<file path="config.mk">
export PLATFORM = asap7
export DESIGN_NAME = uart_tx_responder
export DESIGN_NICKNAME = d
export VERILOG_FILES = /design/src/rtl/uart_tx_responder.sv
export SDC_FILE = /design/constraint.sdc
export NUM_CORES = 1
export LEC_CHECK = 0
export ABC_CLOCK_PERIOD_IN_PS = 330
export BUFFER_PORTS_ARGS = -buffer_cell BUFx2_ASAP7_75t_R
export CAP_MARGIN = 10
export CORE_MARGIN = 1.2
export CORE_UTILIZATION = 39
export CORNER = TC
export DETAILED_ROUTE_END_ITERATION = 7
export HOLD_SLACK_MARGIN = 6.0
export PLACE_DENSITY = 0.63
export SLEW_MARGIN = 20
export SYNTH_ARGS = -nofsm -noshare
export SYNTH_HDL_FRONTEND = slang
export SYNTH_SLANG_ARGS = --single-unit
export TNS_END_PERCENT = 20
</file>
<file path="constraint.sdc">
# times in ps, capacitances in fF
create_clock -name clk_i -period 330 [get_ports clk_i]
set_input_delay 66 -clock clk_i [delete_from_list [all_inputs] [get_ports clk_i]]
set_output_delay 66 -clock clk_i [all_outputs]
set_load 2 [all_outputs]
</file>
<file path="src/rtl/uart_tx_responder.sv">
// Memory-mapped UART transmitter: TX FIFO, baud divider, status/control registers and
// an 8N1 serializer whose line output is registered one cycle behind the FSM state.
module uart_tx_responder #(
  parameter int unsigned FIFO_DEPTH  = 8,
  parameter logic [15:0] DEFAULT_DIV = 16'd867
) (
  input  logic        clk_i,
  input  logic        rst_ni,
  input  logic        cs_i,
  input  logic [31:0] bus_addr_i,
  input  logic [31:0] bus_wdata_i,
  input  logic        bus_we_i,
  input  logic [1:0]  bus_hb_i,
  output logic [31:0] rdata_o,
  output logic        tx_o
);
  localparam int unsigned PW = $clog2(FIFO_DEPTH);
  localparam int unsigned CW = PW + 1;

  typedef enum logic [1:0] {IDLE, START, DATA, STOP} state_t;

  state_t        state_reg;
  logic [7:0]    fifo_mem [FIFO_DEPTH];
  logic [PW-1:0] wr_ptr_reg;
  logic [PW-1:0] rd_ptr_reg;
  logic [CW-1:0] count_reg;
  logic          overflow_reg;
  logic          tx_en_reg;
  logic          tx_reg;
  logic [15:0]   baud_cnt_reg;
  logic [2:0]    bit_idx_reg;
  logic [7:0]    shift_reg;
  logic [15:0]   div_value;

  logic [1:0]  sel;
  logic        wr_en;
  logic        div_we;
  logic        push;
  logic        push_ok;
  logic        pop;
  logic        full;
  logic        empty;
  logic        busy;
  logic        bit_done;
  logic [3:0]  count4;
  logic [31:0] status_word;
  logic        unused_bits;

  assign sel      = bus_addr_i[3:2];
  assign wr_en    = cs_i & bus_we_i;
  assign div_we   = wr_en && (sel == 2'd2);
  assign full     = (count_reg == CW'(FIFO_DEPTH));
  assign empty    = (count_reg == '0);
  assign busy     = (state_reg != IDLE);
  assign push     = wr_en && (sel == 2'd0);
  assign push_ok  = push && !full;
  assign pop      = (state_reg == IDLE) && tx_en_reg && !empty;
  // Compared against the live divider so a DIV write retimes the bit in flight.
  assign bit_done = (baud_cnt_reg >= div_value);
  assign count4   = 4'(count_reg);
  assign tx_o     = tx_reg;

  assign unused_bits = ^{bus_addr_i[31:4], bus_addr_i[1:0], bus_wdata_i[31:16]};

  // Divider byte lanes: the low lane takes every DIV write, the high lane only half/word.
  genvar gi;
  for (gi = 0; gi < 2; gi++) begin : g_div_lane
    logic [7:0] lane_reg;
    always_ff @(posedge clk_i) begin
      if (!rst_ni) begin
        lane_reg <= DEFAULT_DIV[gi*8 +: 8];
      end else if (div_we && ((gi == 0) || (bus_hb_i != 2'b00))) begin
        lane_reg <= bus_wdata_i[gi*8 +: 8];
      end
    end
    assign div_value[gi*8 +: 8] = lane_reg;
  end

  always_ff @(posedge clk_i) begin
    if (push_ok) fifo_mem[wr_ptr_reg] <= bus_wdata_i[7:0];
  end

  always_ff @(posedge clk_i) begin
    if (!rst_ni) begin
      wr_ptr_reg   <= '0;
      rd_ptr_reg   <= '0;
      count_reg    <= '0;
      overflow_reg <= 1'b0;
      tx_en_reg    <= 1'b1;
    end else begin
      if (push_ok) wr_ptr_reg <= wr_ptr_reg + 1'b1;
      if (pop)     rd_ptr_reg <= rd_ptr_reg + 1'b1;
      count_reg <= count_reg + CW'(push_ok) - CW'(pop);
      if (wr_en && (sel == 2'd1) && bus_wdata_i[3]) overflow_reg <= 1'b0;
      // A dropped push wins over a simultaneous clear so the loss is never hidden.
      if (push && full) overflow_reg <= 1'b1;
      if (wr_en && (sel == 2'd3)) tx_en_reg <= bus_wdata_i[0];
    end
  end

  always_ff @(posedge clk_i) begin
    if (!rst_ni) begin
      state_reg    <= IDLE;
      baud_cnt_reg <= '0;
      bit_idx_reg  <= '0;
      shift_reg    <= '0;
      tx_reg       <= 1'b1;
    end else begin
      case (state_reg)
        START:   tx_reg <= 1'b0;
        DATA:    tx_reg <= shift_reg[0];
        default: tx_reg <= 1'b1;
      endcase

      case (state_reg)
        IDLE: begin
          if (pop) begin
            shift_reg    <= fifo_mem[rd_ptr_reg];
            baud_cnt_reg <= '0;
            bit_idx_reg  <= '0;
            state_reg    <= START;
          end
        end
        START: begin
          if (bit_done) begin
            baud_cnt_reg <= '0;
            state_reg    <= DATA;
          end else begin
            baud_cnt_reg <= baud_cnt_reg + 16'd1;
          end
        end
        DATA: begin
          if (bit_done) begin
            baud_cnt_reg <= '0;
            shift_reg    <= {1'b0, shift_reg[7:1]};
            bit_idx_reg  <= bit_idx_reg + 3'd1;
            if (bit_idx_reg == 3'd7) state_reg <= STOP;
          end else begin
            baud_cnt_reg <= baud_cnt_reg + 16'd1;
          end
        end
        default: begin
          if (bit_done) begin
            baud_cnt_reg <= '0;
            state_reg    <= IDLE;
          end else begin
            baud_cnt_reg <= baud_cnt_reg + 16'd1;
          end
        end
      endcase
    end
  end

  assign status_word = {20'h0, count4, 4'h0, overflow_reg, busy, empty, full};

  always_comb begin
    rdata_o = 32'h0;
    if (cs_i && !bus_we_i) begin
      case (sel)
        2'd1:    rdata_o = status_word;
        2'd2:    rdata_o = {16'h0, div_value};
        2'd3:    rdata_o = {31'h0, tx_en_reg};
        default: rdata_o = 32'h0;
      endcase
    end
  end
endmodule

</file>
# Yosys cells after proc, flatten, opt, wreduce, memory -nomap -nowiden
# Memories as Yosys holds them, arrays and structs flattened. A register that Yosys moved wholly into a read port is not among the register bits.
# Index checks and enable logic that the tools add are counted.
[word_totals]
regBits = 58
latchBits = 0
mem_bits_rw = 64
rom_bits = 0
in_bits = 70
out_inout_bits = 33
word_cells = 80
n_memories = 1
[mem_list]
columns = ["memory", "words", "width", "rd", "rd_clocked_by_memory_dff", "write_ports", "line", "rtl"]
rows = [
  ["fifo_mem", 8, 8, 1, 1, 1, "23", "logic [7:0] fifo_mem [FIFO_DEPTH];"],
]
[classes]
add_sub_neg = 6
mul = 0
div = 0
n_lt_le_gt_ge = 1
n_eq_ne = 11
shifts = 0
mux = 24
n_bitwise = 1
n_reduce_logical = 24
[op_table]
columns = ["cell", "n"]
rows = [
  ["2-to-1 mux 16 bit", 4],
  ["case mux 16 bit (3 select lines)", 1],
  ["adder 16 x 1 -> 16 bit, second input constant", 1],
  ["greater-or-equal comparator 16 bit", 1],
  ["2-to-1 mux 8 bit", 2],
  ["case mux 8 bit (2 select lines)", 1],
  ["2-to-1 mux 3 bit", 4],
  ["logical AND 1 bit", 11],
  ["2-to-1 mux 2 bit", 5],
  ["nonzero test 2 bit", 5],
  ["adder 3 x 1 -> 3 bit, second input constant", 3],
  ["!= test 2 bit, second input constant", 4],
  ["equality test 2 bit, second input constant", 3],
  ["case mux 2 bit (3 select lines)", 1],
  ["case mux 3 bit (2 select lines)", 1],
  ["AND reduction 5 bit", 1],
  ["adder 4 x 1 -> 4 bit", 1],
  ["equality test 2 x 1 -> 1 bit, second input constant", 2],
  ["equality test 4 bit, second input constant", 1],
  ["logical NOT 2 bit", 2],
  ["logical NOT 4 bit", 1],
  ["2-to-1 mux 1 bit", 4],
  ["subtractor 4 x 1 -> 4 bit", 1],
  ["equality test 3 bit, second input constant", 1],
  ["other kinds (4)", 6],
]

# Longest topological paths before layout
# Gate-level depths: netlist of run 1.
[logic_depth]
word_depth = 5
depth_mapped = 11
ltp_nobuf = 9

# Least setup slack after synthesis of run 1
# OpenSTA, ideal clock, no wires.
[synth_timing]
kind = "reg2reg"
startpoint = "register g_div_lane[1].lane_reg[7]"
endpoint = "register shift_reg[1]"
setup_ps = 20.1
arrival_ps = 337.0
required_ps = 309.9
slack_ps = -27.1
stages_incl_launch_ff = 9
path_buffers = 1
synth_period_minus_slack_ps = 357.1
path_cell_list = "DFFHQNx1 -> XNOR2x2 -> OA211x2 -> OA211x2 -> AO221x1 -> AO221x1 -> BUFx3 -> NAND2x2 -> OA211x2"
[synth_via]
elab_chain_len = 3
[synth_lines]
columns = ["element", "line", "rtl"]
rows = [
  ["start: declaration", "68", "logic [7:0] lane_reg;"],
  ["start signal: assignment", "71", "lane_reg <= DEFAULT_DIV[gi*8 +: 8];"],
  ["start signal: assignment", "73", "lane_reg <= bus_wdata_i[gi*8 +: 8];"],
  ["greater-or-equal comparator 16 bit", "59", "assign bit_done = (baud_cnt_reg >= div_value);"],
  ["!= test 2 bit (no source line)", "--", ""],
  ["AND reduction 3 bit (no source line)", "--", ""],
  ["end signal: assignment", "118", "shift_reg <= fifo_mem[rd_ptr_reg];"],
  ["end signal: assignment", "135", "shift_reg <= {1'b0, shift_reg[7:1]};"],
  ["end: declaration", "32", "logic [7:0] shift_reg;"],
]
# No other way between the ends.
# A chain may end at the register's enable or synchronous reset.

# Final worst setup path of run 1
[layout_timing]
startpoint = "register g_div_lane[1].lane_reg[6]"
endpoint = "register shift_reg[4]"
# Same word-level chain as after synthesis.

==> key figures, run 1 <==
STA
  • Final Slew Violations: 0
  • Max_slew headroom: 59.0%
  • Final hold vios: 0
  • RSZ-0062 raised after global routing: true
  • Setup TNS: -107 ps
  • Min Clock Period, post-route: 342 ps
  • Worst Slack Setup Final: -12.5 ps
  • Tightest Pin Transition: 131 ps
  • Post-Route Skew: 9.68 ps
  • Fmax: 2.92 GHz
  • Final setup violation count: 11
  • Fin crit share: 104%

Cells and area
  • N_diodes: 0
  • FF+latch area: 36.5 sq um
  • Most common cell after layout, fill and taps aside: DFFHQNx1
  • Area of the multi-input gates: 48.0 sq um
  • Share of cells above drive strength 1: 39.4%
  • Area growth from synthesis to layout: 16.1%
  • # nets final: 899
  • Most frequent cells in the layout: DFFHQNx1, NAND2x1, INVx1, OA21x2, BUFx3
  • Filler cells: 1175
  • Max reg flops: 64

Clock network
  • CTS tree: built
  • Worst-Skew Late Latency: 88 ps
  • Root buf cell: BUFx4
  • H-tree depth reported by CTS: 4
  • Worst-path clk slew: 16 ps
  • CTS Buf Count: 17
  • CTS Hold Bufs: 0
  • CTS Sinks: 125
  • Largest buffer count on any clock path: 2

Floorplan
  • Core Area: 233 sq um
  • Die H: 17.8 um
  • Die boundary width: 17.8 um
  • DIE AREA: 319 sq um
  • I/O Pins: 103
  • FP Rows: 56
  • Starting Density: 40.0%

Worst setup path
  • Crit path DAT: 417 ps
  • Worst r2r src: g_div_lane[1].lane_reg[6]
  • Crit path launch: g_div_lane[1].lane_reg[6]
  • CP startpoint kind: flip-flop
  • Worst Setup End Kind: flip-flop
  • Setup Crit Path Kind: reg -> reg
  • Critical Path Fanout Max: 4
  • Req. time, crit path: 405 ps
  • FF-to-FF setup slack: -12 ps
  • R2r endpoint: shift_reg[4]
  • Cells on worst reg2reg path: 8

Logic synthesis
  • Register bit count reported by yosys: 125
  • Ys async rst share: 0%
  • Mapped cell area: 93.1 sq um
  • Post-Syn Area per Cell: 0.124 sq um
  • Post-synth cell types: 36
  • Main flop type after synthesis: DFFHQNx1
  • Yosys top cell area share: 39.2%
  • Sequential area share after synthesis: 39.2%
  • Synthesized instance count: 749
  • Synth top area cells: DFFHQNx1, NAND2x1, OA21x2
  • Synth warn: 1
  • Area leader, netlist: DFFHQNx1

Detailed routing
  • Wirelength per Cell: 1.87 um
  • Drt initial violations: 109
  • Vias: 6376
  • DRC: 0
  • Max Used Layer: M5
  • Pre-antenna DRT Iters: 2
  • WL M4: 97 um
  • Total Wirelength: 1780 um
  • Routed length on M2: 779 um
  • Remaining antenna violation count after routing: 0
  • Vias per inst: 6.69
  • M3 wire length: 856 um

Pwr
  • P_leak: 110 nW
  • Switching Share: 31.6%
  • Psw: 0.510 mW
  • Clock power frac: 32.4%
  • Register share of total power: 34.8%
  • PD cells: 14900 nW/um^2
  • Max IR drop VDD: 0.00553 V
  • Pwr Total: 1.61 mW
  • Internal power: 1.10 mW
  • Comb power frac: 32.8%

Global route
  • Vias in the first global route: 5740
  • Global Route Usage Sum: 6.83%
  • Largest net degree at the start of global routing: 25
  • First-pass GRT wire length: 2810 um
  • Congestion Overflow GR: 0

Worst hold path
  • Hold wc startpoint: bus_wdata_i[11]
  • Hold WC Path Type: in -> reg
  • Hold depth: 2
  • Worst hold endpoint: g_div_lane[1].lane_reg[3]

Place
  • Hpwl dp: 1250 um
  • PortBufs: 40
  • Placer Congestion: 0.537
  • Worst slack at placement: -16.8 ps

Run
  • Max cap viols: 0

Run status
  • Failing checks: setup timing
  • Status: finished, violations left
-- how the worst max path moves through the flow --
stage / endpoint / slack, ps / depth (start not counted)
2_1_floorplan: baud_cnt_reg[13] / -23 / 8
3_3_place_gp: bit_idx_reg[1] / -17 / 8
3_5_place_dp: bit_idx_reg[1] / -17 / 8
4_1_cts: shift_reg[4] / -11 / 8
5_1_grt: shift_reg[4] / -21 / 8
6_report: shift_reg[4] / -12 / 8
-- kinds of logic after synthesis --
family,count (synthesis),synth area share [%]
compound gates,207,24.1
xor+xnor,18,3.12
fa+ha+maj,3,0.501
buf+inv,151,9.49
flops,125,39.2
other cells,1,0.0470
simple gates,244,23.5
-- power groups by stage --
stage,sequential [mW],clock (mW),combinational [mW]
after global routing,0.563,0.543,0.555
after CTS,0.562,0.527,0.531
final,0.561,0.523,0.530
after global placement,0.576,0,0.515
after floorplan,0.577,0,0.445
after detailed placement,0.576,0,0.516
-- critical path, cell delays in order, from the launching register on --
cell and delay (ps):
DFFHQNx1 58, XNOR2x2 37, OA211x2 37, OA211x2 38
AO221x1 39, BUFx3 24, AO221x1 39, AO21x1 25
OA211x2 34
-- synthesized netlist by cell type (all sizes together) (16+ instances only) --
library cell  instances
INV                  81
BUF                  70
NOR2                 17
AO21                 36
OA211                49
NAND2               119
DFFHQN              125
OA21                 81
XNOR2                16
OR2                  16
OR3                  34
AND4                 18
-- routing by layer --
metal | track usage (%) | vias up
M7 | 0 | -
M5 | 2.14 | 0
M4 | 1.77 | 44
M2 | 16.0 | 3446
M6 | 0 | 0
M3 | 13.4 | 247
M1 | - | 2639
-- final cells by class --
cell class | instances | area share [%]
timing repair buffer | 114 | 9.20
sequential | 125 | 33.8
clock buffer | 19 | 3.93
clock inverter | 13 | 1.71
tap | 112 | 3.02
inverter | 81 | 3.28
tie | 16 | 0.648
multi-input combinational | 473 | 44.5
-- what timing repair did --
action | 4_1_cts | 5_1_grt
setup endpoints to repair | 12 | 15
endpoints found under the hold margin | 0 | 0
pin swaps | 4 | 5
resized for setup | 3 | 4
setup buffers | 1 | 0
cloned | 1 | 0
-- per-stage QoR --
| stage | instances | hold WS, ps | util (%) | cell area [sq um] |
|---|---|---|---|---|
| after global placement | 919 | 65.4 | 43.6 | 101 |
| after floorplan | 764 | 63.6 | - | 93.8 |
| after CTS | 953 | 11.1 | 46.4 | 108 |
| final | 953 | 14.1 | 46.4 | 108 |
| after global routing | 953 | 8.60 | 46.4 | 108 |
| after detailed placement | 919 | 65.3 | 43.6 | 101 |
(Power assumes the default switching activity.)
==> run 2, diff against run 1 <==
--- a/config.mk
+++ b/config.mk
@@ -14,6 +14,7 @@
 export DETAILED_ROUTE_END_ITERATION = 7
 export HOLD_SLACK_MARGIN = 6.0
 export PLACE_DENSITY = 0.63
+export REMOVE_ABC_BUFFERS = 1
 export SLEW_MARGIN = 20
 export SYNTH_ARGS = -nofsm -noshare
 export SYNTH_HDL_FRONTEND = slang
==> key figures, run 2 (synthesis gave the netlist of run 1 again) <==
Run status
  • Status: finished, violations left
  • Failing checks: setup timing

Detailed routing
  • Vias per inst: 6.70
  • Total Wirelength: 1760 um
  • DRC: 0
  • Drt initial violations: 145
  • Vias: 6371
  • Pre-antenna DRT Iters: 3
  • Wirelength per Cell: 1.85 um
  • Remaining antenna violation count after routing: 0

Pwr
  • PD cells: 15300 nW/um^2
  • Register share of total power: 33.9%
  • Comb power frac: 32.4%
  • Psw: 0.489 mW
  • Switching Share: 29.6%
  • Clock power frac: 33.8%
  • P_leak: 111 nW
  • Internal power: 1.16 mW
  • Max IR drop VDD: 0.00631 V

STA
  • Fin crit share: 105%
  • Final setup violation count: 24
  • Min Clock Period, post-route: 346 ps
  • Worst Slack Setup Final: -16.0 ps
  • Setup TNS: -195 ps
  • Fmax: 2.89 GHz
  • Max_slew headroom: 56.2%
  • Post-Route Skew: 5.96 ps
  • RSZ-0062 raised after global routing: true
  • Tightest Pin Transition: 140 ps
  • Final hold vios: 0
  • Final Slew Violations: 0

Worst setup path
  • CP max-delay cell: DFFHQNx1
  • CP startpoint kind: flip-flop
  • Worst Setup End Kind: flip-flop
  • Crit path DAT: 422 ps
  • Req. time, crit path: 406 ps
  • Most frequent cell on the critical path: OA211x2
  • Critical Path Fanout Max: 5
  • CP delay by family, top: compound AO/OA/AOI/OAI gates
  • Setup Crit Path Kind: reg -> reg
  • Crit path buf inv count: 1
  • Critical path cell sequence: XNOR2x2 > OA211x2 > OA211x2 > AO221x1 > AO221x2 > BUFx6f > AO21x1 > OA211x2
  • Critical path's largest stage delay: 56 ps

Floorplan
  • Die boundary width: 17.8 um
  • DIE AREA: 319 sq um
  • Starting Density: 40.0%
  • Core Area: 233 sq um
  • I/O Pins: 103
  • FP Rows: 56
  • Die H: 17.8 um

Clock network
  • CTS Sinks: 125
  • Root buf cell: BUFx4
  • Worst-Skew Late Latency: 85 ps
  • Largest buffer count on any clock path: 2
  • H-tree depth reported by CTS: 4
  • CTS tree: built
  • Worst-path clk slew: 15 ps
  • CTS Hold Bufs: 0
  • CTS Buf Count: 17

Place
  • Placer Congestion: 0.533
  • Hpwl dp: 1230 um
  • PortBufs: 40
  • Post-Place Cell Area: 101 sq um

Cells and area
  • Area of the multi-input gates: 47.9 sq um
  • Most common cell after layout, fill and taps aside: DFFHQNx1
  • Fin area: 108 sq um
  • FF+latch area: 36.5 sq um
  • Area growth from synthesis to layout: 16.0%
  • # nets final: 897
  • Most frequent cells in the layout: DFFHQNx1, NAND2x1, INVx1, OA21x2, BUFx3
  • Share of cells above drive strength 1: 39.2%
  • Filler cells: 1173
  • Max reg flops: 64
  • N_diodes: 0

Global route
  • First-pass GRT wire length: 2860 um
  • Global Route Usage Sum: 6.87%
  • Vias in the first global route: 5886
  • Largest net degree at the start of global routing: 65
  • Congestion Overflow GR: 0

Run
  • Max cap viols: 0

Worst hold path
  • Hold WC Path Type: in -> reg
run 2: metal layers:
layer | share of wire (%) | vias up | wire [um] | global-route usage (%)
M1 | - | 2631 | - | -
M7 | 0 | - | 0 | 0
M2 | 45 | 3450 | 788 | 17.0
M3 | 46 | 244 | 805 | 12.8
M5 | 2.6 | 0 | 45 | 2.01
M4 | 7.0 | 46 | 124 | 1.84
M6 | 0 | 0 | 0 | 0
run 2: worst register-to-register path: cells and delay by family, from the launching register on:
kind                      cells  stage delay [ps]
xor gates and xnor gates      1               38
DFF                           1               56
buffers and inverters         1               27
AOI/OAI and AO/OA             6              218
run 2: power groups by stage:
stage                     Clock, mW  Sequential, mW  Combinational (mW)
after global routing          0.579           0.562               0.562
after floorplan                   0           0.607               0.371
after CTS                     0.564           0.560               0.537
after global placement            0           0.574               0.521
final                         0.558           0.560               0.535
after detailed placement          0           0.574               0.522
run 2: path summary, 6_finish.rpt:
check        slack, ps             start                   endpoint  cells past startpoint
max                -16  baud_cnt_reg[14]               shift_reg[6]                      8
min                 13   bus_wdata_i[11]  g_div_lane[1].lane_reg[3]                      2
max reg2reg        -16  baud_cnt_reg[14]               shift_reg[6]                      8
min reg2reg         65     rd_ptr_reg[1]                  flip-flop                      2
run 2: final cells by class:
cell class | instances | share of cell area, %
Inverter | 81 | 3.28
Tap cell | 112 | 3.02
Sequential cell | 125 | 33.8
Timing Repair Buffer | 113 | 9.26
Tie cell | 16 | 0.648
Clock buffer | 25 | 5.04
Multi-Input combinational cell | 472 | 44.3
Clock inverter | 7 | 0.635
run 2: stage by stage:
step	hold slack [ps]	worst slack, ps	instances	utilization, %	power [mW]
2_1_floorplan	62.1	-88.4	694	-	0.978
3_3_place_gp	65.4	-14.4	915	43.5	1.09
3_5_place_dp	65.2	-16.8	915	43.5	1.10
4_1_cts	11.0	-17.3	949	46.3	1.66
5_1_grt	8.22	-21.9	951	46.4	1.70
6_report	13.3	-16.0	951	46.4	1.65
run 2: what timing repair did:
action | CTS | global route
setup buffers | 1 | 2
setup endpoints to repair | 21 | 25
pin swaps | 0 | 15
cloned | 1 | 0
gates resized for setup | 3 | 3
==> run 3, diff against run 2 <==
--- a/config.mk
+++ b/config.mk
@@ -8,12 +8,14 @@
 export ABC_CLOCK_PERIOD_IN_PS = 330
 export BUFFER_PORTS_ARGS = -buffer_cell BUFx2_ASAP7_75t_R
 export CAP_MARGIN = 10
+export CELL_PAD_IN_SITES_DETAIL_PLACEMENT = 2
+export CELL_PAD_IN_SITES_GLOBAL_PLACEMENT = 2
 export CORE_MARGIN = 1.2
-export CORE_UTILIZATION = 39
+export CORE_UTILIZATION = 34
 export CORNER = TC
 export DETAILED_ROUTE_END_ITERATION = 7
 export HOLD_SLACK_MARGIN = 6.0
-export PLACE_DENSITY = 0.63
+export PLACE_DENSITY = 0.8
 export REMOVE_ABC_BUFFERS = 1
 export SLEW_MARGIN = 20
 export SYNTH_ARGS = -nofsm -noshare
==> key figures, run 3 (synthesis gave the netlist of run 1 again) <==
STA
  • RSZ-0062 raised after global routing: true
  • Setup TNS: -280 ps
  • Fin crit share: 106%
  • Tightest Pin Transition: 167 ps
  • Max_slew headroom: 47.9%
  • WHS: 11.8 ps
  • Final hold vios: 0
  • Worst Slack Setup Final: -19.3 ps
  • Final setup violation count: 30
  • Min Clock Period, post-route: 349 ps
  • Fmax: 2.86 GHz
  • Post-Route Skew: 8.76 ps
  • Final Slew Violations: 0

Worst hold path
  • Hold WC Path Type: in -> reg
  • Worst hold endpoint: g_div_lane[1].lane_reg[4]
  • Hold wc startpoint: bus_wdata_i[12]
  • Hold depth: 2

Worst setup path
  • Worst Setup End Kind: flip-flop
  • Critical path cell sequence: XNOR2x2 > OA211x2 > OA211x2 > AO221x1 > AO221x1 > BUFx3 > NAND2x2 > OA211x2
  • CP startpoint kind: flip-flop
  • R2r endpoint: shift_reg[5]
  • CP max-delay cell: DFFHQNx1
  • Critical Path Fanout Max: 7
  • Req. time, crit path: 400 ps
  • Critical path's largest stage delay: 57 ps
  • FF-to-FF setup slack: -19 ps
  • Setup Crit Path Kind: reg -> reg
  • Crit path DAT: 419 ps
  • Worst r2r src: g_div_lane[1].lane_reg[6]
  • Cells on worst reg2reg path: 8
  • Most frequent cell on the critical path: OA211x2

Cells and area
  • Most common cell after layout, fill and taps aside: DFFHQNx1
  • Fin util: 40.6%
  • N_diodes: 0
  • Area growth from synthesis to layout: 16.3%
  • # nets final: 900
  • Share of cells above drive strength 1: 39.4%
  • Most frequent cells in the layout: DFFHQNx1, NAND2x1, INVx1, OA21x2, BUFx3
  • Max reg flops: 64
  • Filler cells: 1623

Clock network
  • Largest buffer count on any clock path: 2
  • CTS Sinks: 125
  • CTS tree: built
  • CTS Buf Count: 17
  • Worst-path clk slew: 18 ps
  • Root buf cell: BUFx4
  • Worst-Skew Late Latency: 88 ps
  • H-tree depth reported by CTS: 4

Floorplan
  • Starting Density: 34.9%
  • Die boundary width: 18.9 um
  • Die H: 18.9 um
  • DIE AREA: 359 sq um
  • FP Rows: 60
  • I/O Pins: 103
  • Core Area: 267 sq um

Detailed routing
  • Vias: 6645
  • Drt initial violations: 96
  • Remaining antenna violation count after routing: 0
  • WL M4: 114 um
  • Routed length on M2: 879 um
  • Vias per inst: 6.91
  • Wirelength per Cell: 2.21 um
  • Total Wirelength: 2120 um
  • DRC: 0
  • M3 wire length: 1080 um
  • Pre-antenna DRT Iters: 4

Pwr
  • Psw: 0.503 mW
  • Max IR drop VDD: 0.00463 V
  • P_leak: 110 nW
  • PD cells: 14900 nW/um^2
  • Internal power: 1.11 mW
  • Pwr Total: 1.62 mW
  • Clock power frac: 31.8%
  • Switching Share: 31.1%
  • Register share of total power: 34.7%
  • Comb power frac: 33.5%

Place
  • Placer Congestion: 0.533
  • Hpwl dp: 1450 um
  • Worst slack at placement: -19.6 ps
  • PortBufs: 40

Global route
  • First-pass GRT wire length: 3310 um
  • Congestion Overflow GR: 0
  • Largest net degree at the start of global routing: 65
  • Global Route Usage Sum: 7.20%
  • Vias in the first global route: 6517

Run status
  • Failing checks: setup timing
  • Status: finished, violations left

Run
  • Max cap viols: 0
## run 3: changes by cell type in the layout (fill, tap and decap cells not counted), moves of 2 or more
cell / delta
BUFx10: -3
BUFx6f: +3
BUFx2: +2
CKINVDCx5p33: +2
INVx3: +2
INVx6: -2
OR2x2: +2
OR2x4: -2
## run 3: repair_timing
action | 4_1_cts | 5_1_grt
hold buffers | 0 | 3
endpoints found under the setup margin | 20 | 14
pin swaps | 4 | 16
cloned | 0 | 1
setup buffers | 2 | 1
gates resized for setup | 3 | 2
endpoints found under the hold margin | 0 | 3
## run 3: layout make-up
class | instances | area, sq um | share of cell area, %
well taps | 120 | 3.50 | 3.23
inverters | 81 | 3.54 | 3.27
tie cells | 16 | 0.700 | 0.646
repair buffers | 116 | 10.3 | 9.52
clock inverters | 9 | 1.24 | 1.14
multi-input cells | 472 | 47.8 | 44.2
clock buffers | 23 | 4.67 | 4.31
flip-flops and latches | 125 | 36.5 | 33.7
## run 3: per-layer routing
metal | GRT usage [%] | part of all wire [%] | vias to the layer above
M1 | - | - | 2636
M2 | 15.9 | 41 | 3739
M3 | 15.2 | 51 | 213
M4 | 2.00 | 5.4 | 57
M5 | 1.76 | 2.3 | 0
M6 | 0 | 0 | 0
M7 | 0 | 0 | -
## run 3: worst max-delay path by stage
stage,startpoint,endpoint,slack [ps],cells past startpoint
final,g_div_lane[1].lane_reg[6],shift_reg[5],-19,8
after CTS,baud_cnt_reg[14],shift_reg[1],-16,8
after detailed placement,baud_cnt_reg[14],shift_reg[5],-20,8
after global placement,baud_cnt_reg[14],shift_reg[4],-15,8
after global routing,baud_cnt_reg[14],shift_reg[2],-28,8
after floorplan,flip-flop,shift_reg[0],-88,5
## run 3: critical path: cells and delay by family (launching register included)
kind | cells | cell delay [ps]
AND/OR/NAND/NOR | 1 | 19
AO/OA/AOI/OAI | 5 | 192
buffers and inverters | 1 | 26
flip-flops | 1 | 57
XOR/XNOR | 1 | 39
## run 3: through the flow
| step | instance area [sq um] | instances |
|---|---|---|
| finish | 108 | 962 |
| global route | 108 | 962 |
| CTS | 108 | 957 |
| detailed placement | 102 | 923 |
| global placement | 102 | 923 |
| floorplan | 88.4 | 694 |
## run 3: power groups by stage
stage / sequential [mW] / combinational, mW / clock (mW)
2_1_floorplan: 0.607 / 0.371 / 0
3_3_place_gp: 0.574 / 0.519 / 0
3_5_place_dp: 0.575 / 0.523 / 0
4_1_cts: 0.561 / 0.536 / 0.517
5_1_grt: 0.563 / 0.566 / 0.534
6_report: 0.561 / 0.542 / 0.514
